===== src/rtl/rfile_wb_arb.sv =====
// Two-requester register-file writeback arbiter (ALU = A, load = B), round-robin or A-priority.
// Latency: one cycle from accepted request to registered regWrite/writeR/writeRData.
// Backpressure: wr_stall or a lost arbitration holds ready low; requester keeps valid/reg/data stable.
//
// Ports:
//   clk, rst (async, active-low)
//   a_valid/a_reg/a_data/a_ready : requester A (ALU writeback)
//   b_valid/b_reg/b_data/b_ready : requester B (load writeback)
//   wr_stall                     : write port unavailable, blocks all grants
//   regWrite/writeR/writeRData   : registered write port toward the register file
//   wr_count                     : committed writes (wraps), x0_drops: accepted writes to r0 (saturates)
module rfile_wb_arb #(
    parameter int MODE = 0
) (
    input  logic        clk,
    input  logic        rst,
    input  logic        a_valid,
    input  logic [4:0]  a_reg,
    input  logic [31:0] a_data,
    output logic        a_ready,
    input  logic        b_valid,
    input  logic [4:0]  b_reg,
    input  logic [31:0] b_data,
    output logic        b_ready,
    input  logic        wr_stall,
    output logic        regWrite,
    output logic [4:0]  writeR,
    output logic [31:0] writeRData,
    output logic [15:0] wr_count,
    output logic [7:0]  x0_drops
);

    localparam logic GRANT_A   = 1'b0;
    localparam logic GRANT_B   = 1'b1;
    localparam logic FIXED_PRI = (MODE == 1);

    logic        last_grant;
    logic        a_wins_tie;
    logic        a_xfer;
    logic        b_xfer;
    logic        xfer;
    logic [4:0]  sel_reg;
    logic [31:0] sel_data;
    logic        sel_is_x0;

    // On contention A wins under fixed priority, or in round-robin when B had the last grant.
    assign a_wins_tie = FIXED_PRI | (last_grant == GRANT_B);

    // Ready is gated by rst so nothing is accepted while reset is held.
    assign a_ready = rst & ~wr_stall & a_valid & (~b_valid | a_wins_tie);
    assign b_ready = rst & ~wr_stall & b_valid & ~(a_valid & a_wins_tie);

    assign a_xfer    = a_valid & a_ready;
    assign b_xfer    = b_valid & b_ready;
    assign xfer      = a_xfer | b_xfer;
    assign sel_reg   = a_xfer ? a_reg  : b_reg;
    assign sel_data  = a_xfer ? a_data : b_data;
    assign sel_is_x0 = (sel_reg == 5'd0);

    always_ff @(posedge clk or negedge rst) begin
        if (!rst) begin
            last_grant <= GRANT_B;
            regWrite   <= 1'b0;
            writeR     <= 5'd0;
            writeRData <= 32'd0;
            wr_count   <= 16'd0;
            x0_drops   <= 8'd0;
        end else begin
            regWrite <= xfer & ~sel_is_x0;
            if (xfer) begin
                last_grant <= b_xfer ? GRANT_B : GRANT_A;
                if (!sel_is_x0) begin
                    // Count is bumped alongside regWrite so it already reflects the visible write.
                    writeR     <= sel_reg;
                    writeRData <= sel_data;
                    wr_count   <= wr_count + 16'd1;
                end else if (x0_drops != 8'hFF) begin
                    // r0 writes are swallowed: port keeps its previous address/data.
                    x0_drops <= x0_drops + 8'd1;
                end
            end
        end
    end

endmodule


===== config.mk =====
export PLATFORM = asap7
export DESIGN_NAME = rfile_wb_arb
export DESIGN_NICKNAME = d
export VERILOG_FILES = /design/src/rtl/rfile_wb_arb.sv
export SDC_FILE = /design/constraint.sdc
export NUM_CORES = 1
export LEC_CHECK = 0
export ABC_AREA = 1
export BUFFER_PORTS_ARGS = -buffer_cell BUFx2_ASAP7_75t_R
export CORE_ASPECT_RATIO = 1.5
export CORE_UTILIZATION = 57
export CORNER = TC
export DETAILED_ROUTE_END_ITERATION = 16
export PLACE_DENSITY = 0.92
export SLEW_MARGIN = 20
export SYNTH_ARGS = -nofsm -noshare
export SYNTH_HDL_FRONTEND = slang
export SYNTH_SLANG_ARGS = --single-unit

===== constraint.sdc =====
# times in ps, capacitances in fF
create_clock -name clk -period 630 [get_ports clk]
set_input_delay 31.5 -clock clk [delete_from_list [all_inputs] [get_ports clk]]
set_output_delay 31.5 -clock clk [all_outputs]
set_load 10 [all_outputs]

==> results of run 1 <==
[cell families (layout without fill, tap and decap cells)]
kind of cell,Yosys count,count (layout)
and+or+nand+nor,213,213
buffers and inverters,108,251
AOI/OAI and AO/OA,76,76
DFF,63,63
xor gates and xnor gates,18,18
other,1,63
[cells in the mapped netlist]
cell type | count | area [um2]
INVx3 | 1 | 0.0729
XOR2x2 | 18 | 2.89
NAND2x2 | 1 | 0.146
AND3x1 | 38 | 3.32
AO21x1 | 37 | 3.24
BUFx3 | 1 | 0.0875
BUFx6f | 7 | 1.02
NAND3x1 | 15 | 2.41
INVx1 | 84 | 3.67
OAI21x1 | 30 | 3.50
BUFx2 | 11 | 0.802
BUFx4f | 2 | 0.233
OA21x2 | 2 | 0.204
INVx2 | 2 | 0.117
NOR2x1 | 17 | 1.49
NAND2x1 | 129 | 11.3
OR3x1 | 2 | 0.175
NOR2x2 | 1 | 0.146
AOI21x1 | 7 | 0.816
TIEHIx1 | 1 | 0.0437
NOR3x1 | 4 | 0.642
DFFASRHQNx1 | 63 | 23.9
AND2x2 | 6 | 0.525
[final timing paths]
path                                               from                      end  depth (start not counted)
worst max-delay path             a_wins_tie$_DFFE_PN1P_  wr_count[0]$_DFFE_PN0P_                          8
worst min-delay path                           b_reg[4]    writeR[4]$_DFFE_PN0P_                          5
worst max register to register   a_wins_tie$_DFFE_PN1P_  wr_count[0]$_DFFE_PN0P_                          8
worst min register to register  wr_count[4]$_DFFE_PN0P_  wr_count[4]$_DFFE_PN0P_                          1
max in group asynchronous                           rst   a_wins_tie$_DFFE_PN1P_                          2
min in group asynchronous                           rst  x0_drops[4]$_DFFE_PN0P_                          2
[layer usage]
layer / up-vias / wire length (um)
M1: 1803 / -
M7: - / 0
M5: 0 / 79
M6: 0 / 0
M4: 81 / 162
M3: 320 / 680
M2: 2393 / 385
[cell type report]
class / count / area, um2
inverters: 87 / 3.86
tie cells: 63 / 2.76
well taps: 92 / 2.68
flip-flops and latches: 63 / 23.9
clock inverters: 1 / 0.0729
repair buffers: 148 / 10.9
clock buffers: 15 / 2.00
multi-input cells: 307 / 30.8
fillers: 537 / 27.0
[worst register-to-register path: stages (launching register included)]
cell and delay, ps:
DFFASRHQNx1 71, AOI21x1 25, BUFx3 49, NAND3x1 32
NAND2x1 30, NAND3x1 76, OAI21x1 86, BUFx6f 56
XOR2x2 59
[per-stage QoR]
step	setup WS, ps	cells	cell area (um2)
finish	129	776	77.0
global route	122	776	77.0
CTS	138	776	77.0
detailed placement	107	760	74.9
global placement	127	760	74.9
floorplan	308	541	63.4
[power by group]
part / internal [mW] / switching [mW] / leakage, nW
clock network: 0.0591 / 0.0412 / 2.65
registers: 0.135 / 0.0155 / 10.8
logic: 0.0698 / 0.179 / 39.9
total: 0.263 / 0.235 / 53.3
[flip-flops by register name, indices dropped and copies added (netlist names)]
register and flops:
wr_count 16, x0_drops 8, regWrite 1, writeRData 32, writeR 5, a_wins_tie 1
==> impl_metrics.env, run 1 <==
export IMPL_cp_slowest_cell="OAI21x1"
export IMPL_grt_pass1_vias=4677
export IMPL_drt_iter0_drc=44
export IMPL_grtUsagem3_pct=23.3
export IMPL_routed_via_count=4597
export IMPL_port_buffers=142
export IMPL_path_common_cell="NAND3x1"
export IMPL_ant_nets=0
export IMPL_cts_tree="built"
export IMPL_grt_use_total_pct=10.8
export IMPL_setup_viol=0
export IMPL_worst_pin_slew_ps=203
export IMPL_final_nets=758
export IMPL_grt_pass1_wl_um=2110
export IMPL_die_area_um2=153
export IMPL_ys_seq_elements=63
export IMPL_critPathTopFamily="simple AND/OR/NAND/NOR gates"
export IMPL_fp_dieW_um=10.4
export IMPL_layout_common_cells="BUFx2 (142), NAND2x1 (129), INVx1 (84)"
export IMPL_clock_path_buffers=2
export IMPL_min_period_ps=501
export IMPL_seq_area_frac_synth_pct=39.3
export IMPL_dr_pass1_iters=4
export IMPL_wl_per_cell_um=1.69
export IMPL_overflow=0
export IMPL_startpoint_type="flip-flop"
export IMPL_num_rows=46
export IMPL_maxCapViolCount=0
export IMPL_cp_end_kind="flip-flop"
export IMPL_viasPerCell=5.92
export IMPL_setup_tns_ps=0
export IMPL_diodes=0
export IMPL_postCtsSetupBuffers=0
export IMPL_yosysWarnings=1
export IMPL_syn_inst=479
export IMPL_status="finished, final reports clean"
export IMPL_coreArea_um2=104
export IMPL_max_freq_mhz=2000
export IMPL_syn_mean_instance_area_um2=0.127
export IMPL_drv_slew=0
export IMPL_synth_comb_area_leader="simple AND/OR/NAND/NOR gates"
export IMPL_synth_adder_area_share_pct=0
export IMPL_initial_utilization_pct=58.4
export IMPL_path_clk_slew_ps=21
export IMPL_critPathMaxFanout=35
export IMPL_cts_resized=0
export IMPL_cp_required_ps=675
export IMPL_critPathBufInv=2
export IMPL_total_power_uw=499
export IMPL_routed_wl_um=1310
export IMPL_peakVddDrop_mv=2.28
export IMPL_cts_buffers=9
export IMPL_grt_m4_usage_pct=5.07
export IMPL_power_density_nw_per_um2=6480
export IMPL_synth_compound_area_share_pct=12.8
export IMPL_relSlewSlack_pct=36.7
export IMPL_ff2ff_setup_slack_ps=129
export IMPL_leakagePower_nw=53.3
export IMPL_post_dp_hpwl_um=1060
export IMPL_yosys_cell_types_count=23
export IMPL_ctsHoldBuffers=0
export IMPL_mostFrequentLayoutCell="BUFx2"
export IMPL_finalCritPeriodShare_pct=79.5
export IMPL_hold_viol=0
export IMPL_top_level_ports=143
export IMPL_synth_simple_area_share_pct=33.2
export IMPL_yosys_area_share_xor_xnor_pct=4.76
export IMPL_hp_class="in2reg"
export IMPL_fp_dieH_um=14.6
export IMPL_grt_busiest_layer="M3"
export IMPL_hold_ws_ps=6.85
export IMPL_clk_root_buffer_cell="BUFx4"
export IMPL_cp_cell_sequence="AOI21x1, BUFx3, NAND3x1, NAND2x1, NAND3x1, OAI21x1, BUFx6f, XOR2x2"
export IMPL_syn_to_final_growth_pct=26.8
export IMPL_grt_util_m2_pct=19.9
export IMPL_synth_area_um2=60.7
export IMPL_drive_gt1_share_pct=28.5
export IMPL_path_class="reg2reg"
export IMPL_gp_congestion=0.574
export IMPL_clkLatencyLatePin_ps=62
export IMPL_grt_max_degree=64
export IMPL_cts_sinks=63
export IMPL_critPathMaxStageDelay_ps=86
export IMPL_drc_errors=0
export IMPL_cp_data_arrival_time_ps=546
export IMPL_htreeDepth=3
export IMPL_final_core_utilization_pct=74.0
export IMPL_clock_skew_ps=3.64
export IMPL_rsz0062_at_grt="false"
Power figures use the tool's default switching activity.
==> run 2, diff against run 1 <==
- CORE_UTILIZATION: 57 -> 48
- PLACE_DENSITY: 0.92 -> 0.84
- clock period: 630 -> 430 ps (I/O delays scaled with it)
==> impl_metrics.env, run 2 (synthesis results as in run 1) <==
export IMPL_fp_dieW_um=11.2
export IMPL_critPathBufInv=3
export IMPL_maxCapViolCount=0
export IMPL_worst_pin_slew_ps=207
export IMPL_htreeDepth=3
export IMPL_drc_errors=0
export IMPL_cp_slowest_cell="DFFASRHQNx1"
export IMPL_critPathTopFamily="simple AND/OR/NAND/NOR gates"
export IMPL_routed_via_count=4683
export IMPL_post_dp_hpwl_um=1040
export IMPL_path_common_cell="NAND2x1"
export IMPL_cp_end_kind="flip-flop"
export IMPL_clock_skew_ps=3.79
export IMPL_min_period_ps=372
export IMPL_clk_root_buffer_cell="BUFx4"
export IMPL_overflow=0
export IMPL_dr_pass1_iters=2
export IMPL_layout_common_cells="BUFx2 (174), NAND2x1 (129), INVx1 (84)"
export IMPL_fin_ws_ps=58.2
export IMPL_largest_reg_flops=32
export IMPL_grt_max_degree=64
export IMPL_setup_tns_ps=0
export IMPL_cp_cell_sequence="AOI21x1, BUFx3, NAND3x1, NAND2x1, NOR2x1, INVx2, OAI21x1, BUFx10, NAND2x1, NAND2x1"
export IMPL_p_comb_share_pct=50.9
export IMPL_hp_class="in2reg"
export IMPL_finalCritPeriodShare_pct=86.5
export IMPL_top_level_ports=143
export IMPL_cp_required_ps=473
export IMPL_diodes=0
export IMPL_cp_data_arrival_time_ps=415
export IMPL_routed_wl_um=1310
export IMPL_clkLatencyLatePin_ps=62
export IMPL_rsz0062_at_grt="false"
export IMPL_grt_pass1_vias=4779
export IMPL_status="finished, final reports clean"
export IMPL_swShare_pct=48.1
export IMPL_path_class="reg2reg"
export IMPL_port_buffers=142
export IMPL_drt_iter0_drc=46
export IMPL_cts_buffers=9
export IMPL_wl_per_cell_um=1.60
export IMPL_ant_nets=0
export IMPL_cts_resized=0
export IMPL_drv_slew=0
export IMPL_cts_sinks=63
export IMPL_critPathMaxFanout=37
export IMPL_num_rows=50
export IMPL_largest_registers="writeRData (32), wr_count (16), x0_drops (8)"
export IMPL_peakVddDrop_mv=3.30
export IMPL_power_frac_seq_pct=30.3
export IMPL_critPathMaxStageDelay_ps=71
export IMPL_fp_dieH_um=15.8
export IMPL_viasPerCell=5.72
export IMPL_initial_utilization_pct=49.3
export IMPL_power_density_nw_per_um2=9090
export IMPL_die_area_um2=176
export IMPL_setup_viol=0
export IMPL_syn_to_final_growth_pct=31.3
export IMPL_cts_tree="built"
export IMPL_grt_use_total_pct=9.60
export IMPL_intPower_uw=376
export IMPL_mostFrequentLayoutCell="BUFx2"
export IMPL_final_nets=793
export IMPL_drive_gt1_share_pct=32.0
export IMPL_leakagePower_nw=56.0
export IMPL_clock_path_buffers=2
export IMPL_path_clk_slew_ps=21
export IMPL_hold_viol=0
export IMPL_gp_congestion=0.550
export IMPL_p_sw_uw=348
export IMPL_pwr_share_clk_pct=18.8
export IMPL_relSlewSlack_pct=35.3
export IMPL_dp_slack_ps=69.1
export IMPL_max_freq_mhz=2690
export IMPL_coreArea_um2=123
export IMPL_largest_register="writeRData"
export IMPL_startpoint_type="flip-flop"
export IMPL_grt_pass1_wl_um=2190
## run 2: through the flow
step / hold WS (ps) / total power [mW] / cell area [um2] / cells / utilization, %
final: 1.56 / 0.725 / 79.7 / 819 / 64.7
after global routing: 0.0593 / 0.747 / 79.7 / 819 / 64.7
after CTS: 0.0261 / 0.728 / 79.6 / 817 / 64.6
after detailed placement: 58.4 / 0.589 / 75.6 / 772 / 61.4
after global placement: 57.8 / 0.585 / 75.6 / 772 / 61.4
after floorplan: -5.17 / 0.513 / 63.4 / 541 / -
## run 2: area by class of cell
class,instances,area [um2]
fill,682,43.5
clock buffer,13,1.60
timing repair buffer,183,13.7
inverter,87,3.86
tie,63,2.76
tap,100,2.92
clock inverter,3,0.262
multi-input combinational,307,30.8
sequential,63,23.9
## run 2: tightest hold or removal path: cells and delay by family
kind	cells	cell delay (ps)
buffers and inverters	1	15
AOI/OAI and AO/OA	1	21
and+or+nand+nor	2	20
## run 2: worst paths after layout
kind / slack (ps) / to / depth (start not counted) / start
worst min-delay path: 2 / writeRData[23]$_DFFE_PN0P_ / 4 / b_data[23]
worst min register to register: 58 / wr_count[4]$_DFFE_PN0P_ / 1 / wr_count[4]$_DFFE_PN0P_
min in group asynchronous: 2 / regWrite$_DFF_PN0_ / 2 / rst
worst max-delay path: 58 / writeRData[31]$_DFFE_PN0P_ / 10 / a_wins_tie$_DFFE_PN1P_
worst max register to register: 58 / writeRData[31]$_DFFE_PN0P_ / 10 / a_wins_tie$_DFFE_PN1P_
max in group asynchronous: 326 / a_wins_tie$_DFFE_PN1P_ / 2 / rst
## run 2: timing repair
item | in CTS | in global routing
setup buffers | 0 | 0
hold endpoints to repair | 28 | 2
hold buffers | 29 | 2
## run 2: power groups by stage
stage / clock, mW / combinational, mW / sequential (mW)
floorplan: 0 / 0.292 / 0.221
global placement: 0 / 0.361 / 0.223
detailed placement: 0 / 0.365 / 0.224
CTS: 0.138 / 0.370 / 0.220
global route: 0.143 / 0.383 / 0.222
finish: 0.137 / 0.369 / 0.219
## run 2: metal layers
layer | up-vias | track usage [%] | routed length (um)
M3 | 297 | 19.7 | 648
M1 | 1873 | - | -
M7 | - | 0 | 0
M2 | 2436 | 18.3 | 404
M5 | 0 | 3.72 | 76
M6 | 0 | 0 | 0
M4 | 77 | 5.33 | 179
==> run 3, diff against run 2 <==
- CORE_ASPECT_RATIO: 1.5 -> 1.25
==> impl_metrics.env, run 3 (synthesis results as in run 1) <==
export IMPL_status="finished, final reports clean"
export IMPL_min_period_ps=390
export IMPL_path_clk_slew_ps=23
export IMPL_r2r_cells=9
export IMPL_clock_path_buffers=2
export IMPL_layout_common_cells="BUFx2 (176), NAND2x1 (129), INVx1 (84)"
export IMPL_cts_tree="built"
export IMPL_grt_use_total_pct=9.80
export IMPL_routed_wl_um=1360
export IMPL_cp_data_arrival_time_ps=445
export IMPL_regToRegEndpoint="x0_drops[6]$_DFFE_PN0P_"
export IMPL_post_dp_hpwl_um=1070
export IMPL_hold_ws_ps=3.58
export IMPL_grt_m4_usage_pct=3.40
export IMPL_mostFrequentLayoutCell="BUFx2"
export IMPL_largest_reg_flops=32
export IMPL_drc_errors=0
export IMPL_grt_util_m2_pct=19.1
export IMPL_maxCapViolCount=0
export IMPL_grt_max_degree=64
export IMPL_finalCritPeriodShare_pct=90.7
export IMPL_syn_to_final_growth_pct=30.9
export IMPL_port_buffers=142
export IMPL_power_density_nw_per_um2=9040
export IMPL_drive_gt1_share_pct=32.3
export IMPL_wl_per_cell_um=1.67
export IMPL_clk_root_buffer_cell="BUFx4"
export IMPL_grtUsagem3_pct=20.6
export IMPL_gp_congestion=0.584
export IMPL_die_area_um2=176
export IMPL_drt_iter0_drc=98
export IMPL_cp_end_kind="flip-flop"
export IMPL_grt_busiest_layer="M3"
export IMPL_top_level_ports=143
export IMPL_hp_class="in2reg"
export IMPL_cts_buffers=9
export IMPL_relSlewSlack_pct=38.0
export IMPL_final_area_um2=79.5
export IMPL_dp_slack_ps=44.4
export IMPL_ff2ff_setup_slack_ps=40
export IMPL_hold_viol=0
export IMPL_leakagePower_nw=55.7
export IMPL_initial_utilization_pct=48.9
export IMPL_cts_resized=0
export IMPL_htreeDepth=3
export IMPL_critPathMaxFanout=13
export IMPL_worst_pin_slew_ps=198
export IMPL_viasPerCell=5.90
export IMPL_worstReg2RegStart="a_wins_tie$_DFFE_PN1P_"
export IMPL_max_freq_mhz=2560
export IMPL_path_class="reg2reg"
export IMPL_fin_ws_ps=39.8
export IMPL_final_nets=797
export IMPL_hold_depth=4
export IMPL_clock_skew_ps=5.09
export IMPL_dr_pass1_iters=4
export IMPL_diodes=0
export IMPL_min_to="a_wins_tie$_DFFE_PN1P_"
export IMPL_rsz0062_at_grt="false"
export IMPL_ant_nets=0
export IMPL_drv_slew=0
export IMPL_final_core_utilization_pct=64.1
export IMPL_coreArea_um2=124
export IMPL_largest_registers="writeRData (32), wr_count (16), x0_drops (8)"
export IMPL_setup_tns_ps=0
export IMPL_largest_register="writeRData"
export IMPL_nFillCells=663
export IMPL_hold_path_startpoint="wr_stall"
export IMPL_routed_via_count=4801
export IMPL_clkLatencyLatePin_ps=63
export IMPL_overflow=0
export IMPL_grt_pass1_wl_um=2230
export IMPL_fp_dieW_um=12.1
export IMPL_fp_dieH_um=14.6
export IMPL_num_rows=46
export IMPL_startpoint_type="flip-flop"
export IMPL_peakVddDrop_mv=2.90
export IMPL_cp_required_ps=485
export IMPL_setup_viol=0
export IMPL_grt_pass1_vias=4850
export IMPL_placed_cell_area_um2=75.4
export IMPL_cts_sinks=63
## run 3: worst max path at each step
stage / startpoint / to / slack [ps] / cells after the start
finish: a_wins_tie$_DFFE_PN1P_ / x0_drops[6]$_DFFE_PN0P_ / 40 / 9
global route: a_wins_tie$_DFFE_PN1P_ / x0_drops[4]$_DFFE_PN0P_ / 26 / 9
CTS: a_wins_tie$_DFFE_PN1P_ / x0_drops[6]$_DFFE_PN0P_ / 44 / 9
detailed placement: a_wins_tie$_DFFE_PN1P_ / x0_drops[6]$_DFFE_PN0P_ / 44 / 9
global placement: a_wins_tie$_DFFE_PN1P_ / x0_drops[1]$_DFFE_PN0P_ / 62 / 9
floorplan: a_wins_tie$_DFFE_PN1P_ / wr_count[9]$_DFFE_PN0P_ / 108 / 9
## run 3: layout make-up
type | instances | area (um2) | share of cell area [%]
repair buffers | 187 | 13.8 | 17.4
flip-flops and latches | 63 | 23.9 | 30.0
multi-input cells | 307 | 30.8 | 38.7
well taps | 92 | 2.68 | 3.38
clock inverters | 2 | 0.160 | 0.202
tie cells | 63 | 2.76 | 3.47
inverters | 87 | 3.86 | 4.86
clock buffers | 13 | 1.55 | 1.94
## run 3: worst max-delay path, stage by stage, from the launching register on
cell         delay (ps)
DFFASRHQNx1          75
AOI21x1              61
NAND2x2              45
OAI21x1              27
NOR2x1               27
INVx2                15
BUFx3                35
NOR2x1               48
NAND3x1              29
NAND2x1              12
## run 3: per-layer routing
layer	part of all wire, %	vias up	wire (um)
M6	0	0	0
M4	10	100	137
M3	51	351	696
M2	32	2470	433
M7	0	-	0
M1	-	1880	-
M5	7.0	0	95
## run 3: repair_timing
action                    CTS  global route
hold endpoints to repair   28             4
setup buffers               0             0
hold buffers               29             4
## run 3: stage by stage
stage               std cells  power [mW]
floorplan                 541       0.513
global placement          766       0.585
detailed placement        766       0.589
CTS                       810       0.720
global route              814       0.740
finish                    814       0.718
## run 3: power by group
part / switching [mW] / internal [mW] / total [mW]
sequential: 0.0230 / 0.197 / 0.220
combinational: 0.263 / 0.107 / 0.370
clock: 0.0612 / 0.0669 / 0.128
total: 0.347 / 0.371 / 0.718
